==> config.mk <==
export PLATFORM = asap7
export DESIGN_NAME = compress1
export DESIGN_NICKNAME = d
export VERILOG_FILES = /design/src/rtl/kyber_pkg.sv /design/src/rtl/compress1_cal.sv /design/src/rtl/compress1.sv
export SDC_FILE = /design/constraint.sdc
export NUM_CORES = 1
export LEC_CHECK = 0
export BUFFER_PORTS_ARGS = -buffer_cell BUFx2_ASAP7_75t_R
export CAP_MARGIN = 40
export CORE_MARGIN = 1.5
export CORE_UTILIZATION = 55
export CORNER = BC
export DETAILED_ROUTE_END_ITERATION = 10
export PLACE_DENSITY_LB_ADDON = 0.1
export SLEW_MARGIN = 30
export SYNTH_ARGS = -nofsm -noshare
export SYNTH_HDL_FRONTEND = slang
export SYNTH_SLANG_ARGS = --single-unit
==> constraint.sdc <==
# times in ps, capacitances in fF
create_clock -name clk -period 730 [get_ports clk]
set_clock_uncertainty 20 [all_clocks]
set_input_delay 219 -clock clk [delete_from_list [all_inputs] [get_ports clk]]
set_output_delay 219 -clock clk [all_outputs]
set_load 1 [all_outputs]
==> src/rtl/kyber_pkg.sv <==
// Shared constants, FSM state type and the Compress_q(x,1) bit rule for the
// Kyber message compress path.
package kyber_pkg;

  localparam int unsigned KYBER_Q  = 3329;
  localparam int unsigned COMP1_LO = 833;
  localparam int unsigned COMP1_HI = 2496;
  localparam int unsigned N_COEF   = 256;
  localparam int unsigned N_PAIRS  = N_COEF / 2;
  localparam int unsigned N_BYTES  = N_COEF / 8;
  localparam int unsigned COEF_W   = 16;
  localparam int unsigned IDX_W    = 8;
  localparam int unsigned BYTE_W   = 8;
  localparam int unsigned CNT_W    = $clog2(N_BYTES);
  localparam int unsigned PAIR_W   = $clog2(N_PAIRS);

  typedef enum logic [2:0] {
    ST_IDLE   = 3'd0,
    ST_INPUT  = 3'd1,
    ST_FLUSH  = 3'd2,
    ST_OUTPUT = 3'd3,
    ST_DONE   = 3'd4
  } comp1_state_e;

  // Fold [Q,2Q) down once, then test the window that rounds to 1.
  function automatic logic comp1_bit(input logic [COEF_W-1:0] x);
    logic [COEF_W-1:0] xr;
    xr = (x >= COEF_W'(KYBER_Q)) ? x - COEF_W'(KYBER_Q) : x;
    return (xr >= COEF_W'(COMP1_LO)) && (xr <= COEF_W'(COMP1_HI));
  endfunction

endpackage

==> src/rtl/compress1_cal.sv <==
// One-coefficient Compress_q(x,1): registers the message bit one cycle after x.
module compress1_cal
  import kyber_pkg::*;
(
  input  logic              clk,
  input  logic              set,
  input  logic [COEF_W-1:0] x,
  output logic              b
);

  logic b_d;
  logic b_q;

  assign b_d = comp1_bit(x);

  // Consumers qualify this bit with their own valid, so no reset is needed.
  always_ff @(posedge clk) begin
    if (set) b_q <= b_d;
  end

  assign b = b_q;

endmodule

==> src/rtl/compress1.sv <==
// Kyber message compress: collects 256 coefficients as pairs, packs one bit
// each into a 32-byte buffer and streams the bytes out with a handshake.
module compress1
  import kyber_pkg::*;
(
  input  logic              clk,
  input  logic              reset,
  input  logic              set,
  input  logic              readin,
  input  logic              full_in,
  input  logic [COEF_W-1:0] comp_din_1,
  input  logic [COEF_W-1:0] comp_din_2,
  input  logic [IDX_W-1:0]  in_index,
  input  logic              readout,
  output logic [BYTE_W-1:0] comp_dout,
  output logic [IDX_W-1:0]  out_index,
  output logic              readin_ok,
  output logic              readout_ok,
  output logic              done
);

  comp1_state_e      state_q;
  logic              flush_cnt_q;
  logic [CNT_W-1:0]  cnt_q;
  logic [CNT_W-1:0]  cnt_d;
  logic              readin_ok_q;
  logic              readout_ok_q;
  logic              done_q;
  logic [BYTE_W-1:0] dout_q;
  logic [IDX_W-1:0]  out_index_q;

  logic              wr_vld_q;
  logic [PAIR_W-1:0] wr_pair_q;
  logic              bit_1;
  logic              bit_2;
  logic              capture_c;

  logic [BYTE_W-1:0] buf_q [N_BYTES];

  // Out-of-range pair indices are dropped rather than aliased.
  assign capture_c = set & readin & readin_ok_q & ~in_index[IDX_W-1];
  assign cnt_d     = cnt_q + CNT_W'(1);

  compress1_cal u_cal_1 (
    .clk (clk),
    .set (set),
    .x   (comp_din_1),
    .b   (bit_1)
  );

  compress1_cal u_cal_2 (
    .clk (clk),
    .set (set),
    .x   (comp_din_2),
    .b   (bit_2)
  );

  // Pair index tracks the cal register so both land in the buffer together.
  always_ff @(posedge clk or negedge reset) begin
    if (!reset) begin
      wr_vld_q  <= 1'b0;
      wr_pair_q <= '0;
    end else if (set) begin
      wr_vld_q  <= capture_c;
      wr_pair_q <= in_index[PAIR_W-1:0];
    end
  end

  // Bit-addressable message buffer; pair p owns bits 2*(p&3)+{0,1} of byte p>>2.
  always_ff @(posedge clk or negedge reset) begin
    if (!reset) begin
      for (int i = 0; i < int'(N_BYTES); i++) buf_q[i] <= '0;
    end else if (set) begin
      if (state_q == ST_IDLE) begin
        for (int i = 0; i < int'(N_BYTES); i++) buf_q[i] <= '0;
      end else if (wr_vld_q) begin
        buf_q[wr_pair_q[PAIR_W-1:2]][{wr_pair_q[1:0], 1'b0}] <= bit_1;
        buf_q[wr_pair_q[PAIR_W-1:2]][{wr_pair_q[1:0], 1'b1}] <= bit_2;
      end
    end
  end

  always_ff @(posedge clk or negedge reset) begin
    if (!reset) begin
      state_q      <= ST_IDLE;
      flush_cnt_q  <= 1'b0;
      cnt_q        <= '0;
      readin_ok_q  <= 1'b0;
      readout_ok_q <= 1'b0;
      done_q       <= 1'b0;
      dout_q       <= '0;
      out_index_q  <= '0;
    end else if (set) begin
      done_q <= 1'b0;
      case (state_q)
        ST_IDLE: begin
          state_q     <= ST_INPUT;
          readin_ok_q <= 1'b1;
        end
        ST_INPUT: begin
          if (full_in) begin
            state_q     <= ST_FLUSH;
            readin_ok_q <= 1'b0;
            flush_cnt_q <= 1'b0;
          end
        end
        // Two cycles let the last captured pair reach the buffer.
        ST_FLUSH: begin
          if (flush_cnt_q) begin
            state_q      <= ST_OUTPUT;
            readout_ok_q <= 1'b1;
            cnt_q        <= '0;
            dout_q       <= buf_q[0];
            out_index_q  <= '0;
          end else begin
            flush_cnt_q <= 1'b1;
          end
        end
        ST_OUTPUT: begin
          if (readout) begin
            if (cnt_q == CNT_W'(N_BYTES - 1)) begin
              state_q      <= ST_DONE;
              readout_ok_q <= 1'b0;
              done_q       <= 1'b1;
              dout_q       <= '0;
              out_index_q  <= '0;
            end else begin
              cnt_q       <= cnt_d;
              dout_q      <= buf_q[cnt_d];
              out_index_q <= IDX_W'(cnt_d);
            end
          end
        end
        ST_DONE: begin
          state_q <= ST_IDLE;
        end
        default: begin
          state_q      <= ST_IDLE;
          readin_ok_q  <= 1'b0;
          readout_ok_q <= 1'b0;
        end
      endcase
    end
  end

  assign comp_dout  = dout_q;
  assign out_index  = out_index_q;
  assign readin_ok  = readin_ok_q;
  assign readout_ok = readout_ok_q;
  assign done       = done_q;

endmodule

==> flow_summary.toml, run 1 <==
[drt]
drtPass1Iterations = 4
drc = 0
drt_iter0_drc = 512
via_per_inst = 8.498
finalWirelength_mm = 6.513
wl_per_cell_um = 2.930
vias = 18890
ant_nets = 0

[setup_path]
startpoint = "set"
slowest_delay_ps = 82
r2r-end = "comp_dout[1]"
crit_chain = "BUFx2, INVx1, AO21x1, OR3x1, OAI22x1"
required_ps = 766
cp_max_fo = 20
worst_r2r_startpoint = "cnt_q[0]"
cp-end-kind = "register"
startpoint_type = "input port"
crit_arrival_ps = 455
endpoint = "buf_q[45]"
r2r_cells = 8
cp_slowest_cell = "AO21x1"
ff2ff_setup_slack_ps = 333
worstSetupPathType = "in -> reg"

[sta]
rsz0062_at_grt = "false"
min_period_ps = 418.7
setup_viol_count_final = 0
fin_crit_sh_pct = 57.36
hold_viol = 0
maxSlewViolCount = 0
tightestPinTransition_ps = 191.9
max_freq_ghz = 2.388
finalSetupTns_ps = 0
whs_ps = 18.87
relSlewSlack_pct = 40.02

[synthesis]
synth_area_leader_cell = "DFFASRHQNx1"
syn-cell-area_um2 = 249.2
yosysSeqAreaShare_pct = 44.20
synth-seq-cells = 291
synthCells = 1793
synth_area_leaders = "DFFASRHQNx1 (44%), AO21x1 (12%), NOR2x1 (5.9%), AND2x2 (4.8%), BUFx2 (4.6%)"
yosys_warnings = 1
synth-main-ff-cell = "DFFASRHQNx1"
synth_top_area_share_pct = 43.97
syn_area_per_cell_um2 = 0.1390
async_flop_share_pct = 99.31
synth_cell_types = 40

[floorplan]
die_w_um = 24.28
io_pins = 65
rows = 78
coreArea_um2 = 446.9
die-height_um = 24.28
fp.dieArea_um2 = 589.7
start_util_pct = 55.75

[global_route]
gr-total-overflow = 0
grt_usage_pct = 12.95
grt_pass1_vias = 16110
grt_max_degree = 113
grt_pass1_wl_mm = 9.631

[placed_design]
postPlaceCellArea_um2 = 262.9
place.gp.congestion = 0.6379
dpl.hpwl_mm = 4.334
io_buffers = 61

[clock_network]
postCtsSetupRepairBufs = 0
worst_skew_pair.late_latency_ps = 76
cts-resized-gates = 0
cts_buffer_depth = 3
cts_buffers = 36
cts_tree = "built"
ctsHoldBuffers = 0
clock-root-buffer = "BUFx4"
clkSlewWorstSetupHoldPaths_ps = 12
cts_num_sinks = 291
htreeDepth = 2

[pwr]
ir_worst_vdd_mv = 4.732
p_leak_nw = 130.8
power_density_nw_per_um2 = 11060

[finish]
layout_commonest_cell = "AO21x1"
stdcell_area_um2 = 272.2
n_fill_cell = 2432
mostFrequentLayoutCells = "AO21x1 (329), DFFASRHQNx1 (289), TIEHIx1 (289)"
synthToLayoutAreaGrowth_pct = 9.257
final_nets = 2089
antenna_cells = 0
drive_gt1_share_pct = 22.30

[worst_hold_path]
min_path_type = "reg -> reg"

[job]
maxCapViolCount = 0

[outcome]
status = "complete, no violations"
## metal layers
metal	up-vias	wire length, um	share of wire [%]	GRT usage (%)
M7	-	10	0.15	0.1810
M3	1633	3174	49	25.87
M1	6555	-	-	-
M2	10550	2189	34	30.86
M4	147	981	15	4.173
M5	4	155	2.4	2.551
M6	2	1	0.015	0
## per-stage QoR
stage	std cells	power, mW	util (%)	setup WS [ps]
2_1_floorplan	2083	2.238	-	286.6
3_3_place_gp	2149	2.446	58.25	233.6
3_5_place_dp	2160	2.474	58.82	241.9
4_1_cts	2222	2.991	60.84	317.5
5_1_grt	2223	3.087	60.91	310.0
6_report	2223	3.010	60.91	311.3
## power by group
part	leakage [nW]	switching (mW)	internal [mW]
Clock	7.56	0.220	0.303
Combinational	89.7	0.686	0.712
Sequential	33.6	0.206	0.883
Total	131	1.11	1.90
## kinds of logic after synthesis
family / count (synthesis) / synth area share, %
AOI/OAI and AO/OA: 700 / 30.33
and+or+nand+nor: 512 / 18.31
DFF: 291 / 44.20
buffers and inverters: 285 / 6.928
xor gates and xnor gates: 3 / 0.1931
other: 2 / 0.03511
## cells in the mapped netlist (all sizes together), types with 19 or more instances
library cell / count
AO21: 329
DFFASRHQN: 289
NOR2: 169
BUF: 160
AND2: 139
INV: 125
AO32: 94
NAND2: 73
OAI22: 71
OA21: 66
OR3: 52
OA211: 38
OR2: 30
OA22: 28
AND3: 23
AO22: 19
## worst max-delay path, delay by kind of cell
family,cells,cell delay [ps]
compound gates,2,95
buf+inv,2,76
simple gates,1,50
## cell type report
class	count	area, um2	area share (%)
repair buffers	82	8.515	3.128
clock inverters	2	0.1458	0.05356
inverters	125	5.482	2.014
tie cells	292	12.77	4.692
well taps	156	4.549	1.671
clock buffers	60	8.879	3.262
flip-flops and latches	291	110.1	40.46
multi-input cells	1215	121.8	44.72
## state kept, by name, summed over array words and instances, names as in the netlist
register	count
out_index	5
flush_cnt_q	1
wr_pair_q	7
wr_vld_q	1
readout_ok	1
comp_dout	8
done	1
u_cal_2.b	1
readin_ok	1
u_cal_1.b	1
cnt_q	5
buf_q	256
state_q	3
## how the worst min path moves through the flow
stage / startpoint / end / slack (ps) / depth (start not counted)
floorplan: buf_q[47] / buf_q[47] / 17 / 1
global placement: buf_q[39] / buf_q[39] / 18 / 1
detailed placement: buf_q[41] / buf_q[41] / 18 / 1
CTS: buf_q[39] / buf_q[39] / 19 / 1
global route: buf_q[67] / buf_q[67] / 20 / 1
finish: buf_q[33] / buf_q[33] / 19 / 1
Note: power is estimated with default switching activity, not from simulation.
==> run 2, diff against run 1 <==
ABC_AREA = 1   (was default)
clock period = 400 ps   (was 730 ps; I/O delays follow)
==> run 2 against run 1 <==
Net effect: setup slack worse by 300 ps; largest power group unchanged; non-clock buffer count is 24 higher; via count is 2.4% higher; first-iteration DRC count is 6.1% higher; register-to-register slack worse by 320 ps; sequential power is 53% higher; area after synthesis is 4.0% higher; final cell count is 6.1% higher; clock-buffer cell count is 37 lower; critical endpoint is now buf_q[44]; clock power is 62% higher.
==> flow_summary.toml, run 2 <==
[worst_hold_path]
holdPathEnd = "flush_cnt_q"
holdPathStages = 1
min_path_type = "reg -> reg"
hp-start = "flush_cnt_q"

[setup_path]
crit_chain = "INVx1, NOR2x2, INVx2, AO21x2, INVx3, BUFx6f, BUFx6f, OA21x2, NOR2x1, AO21x1"
worst_r2r_startpoint = "state_q[1]"
required_ps = 429
crit_top_cell = "BUFx6f"
ff2ff_setup_slack_ps = 9
crit_arrival_ps = 420
slowest_delay_ps = 55
r2r_cells = 10
startpoint_type = "register"
cp_slowest_cell = "DFFASRHQNx1"
cp-end-kind = "register"
worstSetupPathType = "reg -> reg"
r2r-end = "buf_q[44]"
cp_max_fo = 67

[clock_network]
cts_num_sinks = 291
clkSlewWorstSetupHoldPaths_ps = 15
worst_skew_pair.late_latency_ps = 68
htreeDepth = 1
ctsHoldBuffers = 0
cts_tree = "built"
postCtsSetupRepairBufs = 0
cts-resized-gates = 0
cts_buffers = 17
cts_buffer_depth = 3
clock-root-buffer = "BUFx8"

[drt]
drtPass1Iterations = 4
drc = 0
wl_per_cell_um = 2.760
ant_nets = 0
finalWirelength_mm = 6.510
vias = 19350
drt_iter0_drc = 543
via_per_inst = 8.203

[pwr]
p_leak_nw = 139.7
power.share.sequential_pct = 34.8
power_density_nw_per_um2 = 17030
ir_worst_vdd_mv = 8.937
p_switching_mw = 2.002
clock_power_share_pct = 17.6
p_comb_share_pct = 47.6
power.internal_mw = 2.795
sw_frac_of_total_pct = 41.73
finalPower_mw = 4.797

[finish]
largest_reg_flops = 256
antenna_cells = 0
synthToLayoutAreaGrowth_pct = 8.734
mostFrequentLayoutCells = "DFFASRHQNx1 (289), TIEHIx1 (289), AO21x1 (285)"
stdcell_count = 2359
final_nets = 2239
top_register = "buf_q"
n_fill_cell = 2524
drive_gt1_share_pct = 18.31

[synthesis]
syn_area_per_cell_um2 = 0.1351
yosysSeqAreaShare_pct = 42.51
yosys_warnings = 1
synth-seq-cells = 291
async_flop_share_pct = 99.31
synthCells = 1917
synth_most_common_cell = "DFFASRHQNx1"
synth_cell_types = 42
synth_commonest_cells = "DFFASRHQNx1 (289), AO21x1 (285), NOR2x1 (277)"
synth_area_leader_cell = "DFFASRHQNx1"
syn-cell-area_um2 = 259.1
synth-main-ff-cell = "DFFASRHQNx1"
synth_area_leaders = "DFFASRHQNx1 (42%), AO21x1 (9.6%), NOR2x1 (9.4%), OA21x2 (5.9%), NAND2x1 (3.6%)"
synth_top_area_share_pct = 42.29

[placed_design]
dp_cells = 2331
dpl.hpwl_mm = 4.287
io_buffers = 61
place.gp.congestion = 0.5937

[sta]
tightestPinTransition_ps = 195.2
rsz0062_at_grt = "false"
relSlewSlack_pct = 39.00
max_freq_ghz = 2.557
maxSlewViolCount = 0
min_period_ps = 391.1
whs_ps = 18.22
finalSetupTns_ps = 0
fin_crit_sh_pct = 97.77
setup_viol_count_final = 0
hold_viol = 0

[floorplan]
die-height_um = 24.70
start_util_pct = 56.09
die_w_um = 24.70
coreArea_um2 = 461.9
fp.dieArea_um2 = 610.2
rows = 79
io_pins = 65

[job]
maxCapViolCount = 0

[global_route]
gr-total-overflow = 0
grt_pass1_vias = 17190
grt_usage_pct = 12.52
grt_pass1_wl_mm = 9.790
grt_max_degree = 117

[outcome]
status = "complete, no violations"
## run 2: cell count changes after synthesis, moves of 35 or more
cell     delta
INVx1      +47
OR3x1      -48
OA21x2     +84
AND3x1     +77
AOI21x1    +39
AND2x2     -80
NAND2x1    +35
NOR2x1    +108
OAI22x1    -44
AO21x1     -44
OA211x2    -36
BUFx2      -57
OAI21x1    +35
## run 2: area by class of cell
type	count	area, um2	share of cell area [%]
Clock inverter	4	0.5686	0.2019
Clock buffer	23	6.299	2.236
Sequential cell	291	110.1	39.10
Tie cell	292	12.77	4.534
Multi-Input combinational cell	1304	129.6	46.01
Tap cell	158	4.607	1.636
Inverter	181	8.209	2.914
Timing Repair Buffer	106	9.506	3.375
## run 2: critical path: cells and delay by family (launching register included)
kind | cells | cell delay, ps
and+or+nand+nor | 2 | 23
buffers and inverters | 5 | 142
AOI/OAI and AO/OA | 3 | 74
DFF | 1 | 55
## run 2: how the worst max path moves through the flow
stage	slack [ps]	start	end	cells past startpoint
after global placement	23	set	buf_q[241]	9
after global routing	15	state_q[1]	buf_q[168]	10
after detailed placement	21	set	buf_q[240]	9
final	9	state_q[1]	buf_q[44]	10
after CTS	41	state_q[1]	buf_q[222]	10
after floorplan	82	set	buf_q[168]	8
## run 2: power by group through the flow
stage	Clock (mW)	Combinational, mW	Sequential, mW
finish	0.846	2.28	1.67
global placement	0	2.23	1.68
detailed placement	0	2.24	1.68
CTS	0.849	2.25	1.66
global route	0.879	2.36	1.68
floorplan	0	1.95	1.64
## run 2: through the flow
step	setup WS, ps	util, %	area (um2)
final	8.919	60.99	281.7
after floorplan	81.74	-	271.8
after detailed placement	20.64	59.43	274.5
after CTS	41.48	60.92	281.4
after global routing	14.58	60.99	281.7
after global placement	22.89	59.43	274.5
## run 2: logic make-up after synthesis
logic type / after synthesis / share of synthesized area (%)
compound gates: 724 / 29.78
xor+xnor: 6 / 0.3714
buf+inv: 320 / 7.451
flops: 291 / 42.51
other cells: 2 / 0.03377
simple gates: 574 / 19.85
## run 2: layer usage
metal | wire [um] | track usage (%)
M2 | 2196 | 30.30
M6 | 4 | 0
M5 | 117 | 1.447
M4 | 914 | 2.859
M3 | 3278 | 26.44
M7 | 0 | 0
==> run 3, diff against run 2 <==
CORE_UTILIZATION = 50   (was 55)
SYNTH_HIERARCHICAL = 1   (was default)
SYNTH_MINIMUM_KEEP_SIZE = 0   (was default)
==> run 3 against run 2 <==
Net effect: critical endpoint is now comp_dout[3]; sequential cell count is the same; critical path type unchanged; clock power grew 12%; wire length grew 2.6%; via count grew 0.83%; non-clock buffer count grew 4; sequential power shrank 36%; die area grew 9.9%.
==> flow_summary.toml, run 3 <==
[outcome]
status = "complete, no violations"

[global_route]
grt_usage_pct = 11.69
m3_usage_pct = 24.56
grt_pass1_vias = 17300
grt_max_degree = 99
use_m2_pct = 28.31
gr-total-overflow = 0
grtUsagem4_pct = 2.389
grt_pass1_wl_mm = 9.950
grt-busiest-layer = "M2"

[setup_path]
worstSetupPathType = "reg -> reg"
cp-end-kind = "register"
startpoint_type = "register"
cp_max_fo = 42
required_ps = 435
crit_arrival_ps = 411

[drt]
wl_m3_mm = 3.333
drtPass1Iterations = 4
finalWirelength_mm = 6.677
via_per_inst = 8.154
wl_m2_mm = 2.392
vias = 19510
ant_nets = 0
drt_iter0_drc = 357
drc = 0
wl_m4_um = 817
wl_per_cell_um = 2.790

[clock_network]
ctsHoldBuffers = 0
worst_skew_pair.late_latency_ps = 70
cts_tree = "built"
cts_num_sinks = 291
cts_buffers = 18
cts_buffer_depth = 3
cts-resized-gates = 0
htreeDepth = 1
postCtsSetupRepairBufs = 0
clkSlewWorstSetupHoldPaths_ps = 14
clock-root-buffer = "BUFx8"

[sta]
hold_viol = 0
rsz0062_at_grt = "false"
max_freq_ghz = 2.664
whs_ps = 18.45
fin_ws_ps = 24.56
min_period_ps = 375.4
relSlewSlack_pct = 29.67
maxSlewViolCount = 0
tightestPinTransition_ps = 225.1
finalSetupTns_ps = 0
fin_crit_sh_pct = 93.86
setup_viol_count_final = 0

[placed_design]
pre_cts_slack_ps = 52.08
io_buffers = 61
place.gp.congestion = 0.5969
dpl.hpwl_mm = 4.400

[floorplan]
fp.dieArea_um2 = 670.8
die_w_um = 25.90
coreArea_um2 = 518.1
rows = 84
start_util_pct = 50.61
io_pins = 65
die-height_um = 25.90

[finish]
mostFrequentLayoutCells = "DFFASRHQNx1 (289), TIEHIx1 (289), AO21x1 (270)"
final_util_pct = 55.39
multi_input_area_um2 = 131.3
largest_reg_flops = 256
synthToLayoutAreaGrowth_pct = 9.436
drive_gt1_share_pct = 14.79
final_nets = 2259
n_fill_cell = 2815
antenna_cells = 0
top_register = "buf_q"
regArea_um2 = 110.1

[synthesis]
synthCells = 1935
synth_commonest_cells = "DFFASRHQNx1 (289), AO21x1 (270), NOR2x1 (247)"
synth_top_area_share_pct = 41.78
syn-cell-area_um2 = 262.2
synth_most_common_cell = "DFFASRHQNx1"
synth-main-ff-cell = "DFFASRHQNx1"
yosysSeqAreaShare_pct = 42.00
syn_area_per_cell_um2 = 0.1355
synth_area_leaders = "DFFASRHQNx1 (42%), AO21x1 (9.0%), NOR2x1 (8.2%), NAND2x1 (4.8%), AO32x1 (4.5%)"
async_flop_share_pct = 99.31
synth_cell_types = 41
synth_area_leader_cell = "DFFASRHQNx1"
yosys_warnings = 34
synth-seq-cells = 291

[pwr]
ir_worst_vdd_mv = 6.078
finalPower_mw = 3.979
power_density_nw_per_um2 = 13870
p_leak_nw = 141.0

[job]
maxCapViolCount = 0

[worst_hold_path]
min_path_type = "reg -> reg"
==> run 3: cell count changes after synthesis, sizes merged, moves of 10 or more <==
cell and change:
AND3 -33, AO21 -13, AO32 +33, AOI21 +48
AOI22 +26, INV +37, NAND2 +39, NOR2 -18
NOR3 +10, OA21 -111, OA22 -10, OAI21 +11
==> run 3: critical path, cell delays in order (launching register included) <==
cell and delay, ps:
DFFASRHQNx1 87, INVx2 37, BUFx6f 27, AOI22x1 36
AND2x2 19, OA21x2 16, OAI21x1 9, NAND2x1 19
NAND2x1 9, AOI21x1 9
==> run 3: kinds of logic (layout without fill, tap and decap cells) <==
| kind of cell | Yosys count | after routing | share of synthesized area [%] |
|---|---|---|---|
| other cells | 2 | 292 | 0.03336 |
| buf+inv | 360 | 360 | 7.918 |
| flops | 291 | 291 | 42.00 |
| compound gates | 690 | 690 | 28.69 |
| xor+xnor | 8 | 8 | 0.4893 |
| simple gates | 584 | 584 | 20.86 |
==> run 3: power breakdown <==
part | internal, mW | switching (mW)
logic | 0.695 | 1.27
registers | 0.920 | 0.152
clock network | 0.541 | 0.405
==> run 3: area by class of cell <==
type,count,area share (%)
inverter,218,3.435
sequential,291,38.38
timing repair buffer,110,3.516
tap,168,1.707
tie,292,4.451
clock buffer,31,2.713
clock inverter,1,0.03557
multi-input combinational,1282,45.76
==> run 3: routing by layer <==
metal,part of all wire (%),vias up
M3,50,1442
M7,0,-
M4,12,126
M6,0.015,0
M1,-,6831
M5,2.0,2
M2,36,11110
==> run 3: worst paths after layout <==
path | start | to | slack (ps) | depth (start not counted)
worst min register to register | out_index[0] | out_index[0] | 18 | 1
worst min-delay path | out_index[0] | out_index[0] | 18 | 1
max in group asynchronous | reset | buf_q[68] | 186 | 3
min in group asynchronous | reset | out_index[3] | 37 | 1
worst max-delay path | cnt_q[1] | comp_dout[3] | 25 | 9
worst max register to register | cnt_q[1] | comp_dout[3] | 25 | 9
==> run 3: metrics by stage <==
stage | area [um2] | instances
2_1_floorplan | 274.9 | 2225
3_3_place_gp | 278.7 | 2360
3_5_place_dp | 278.7 | 2360
4_1_cts | 286.6 | 2392
5_1_grt | 286.9 | 2393
6_report | 286.9 | 2393
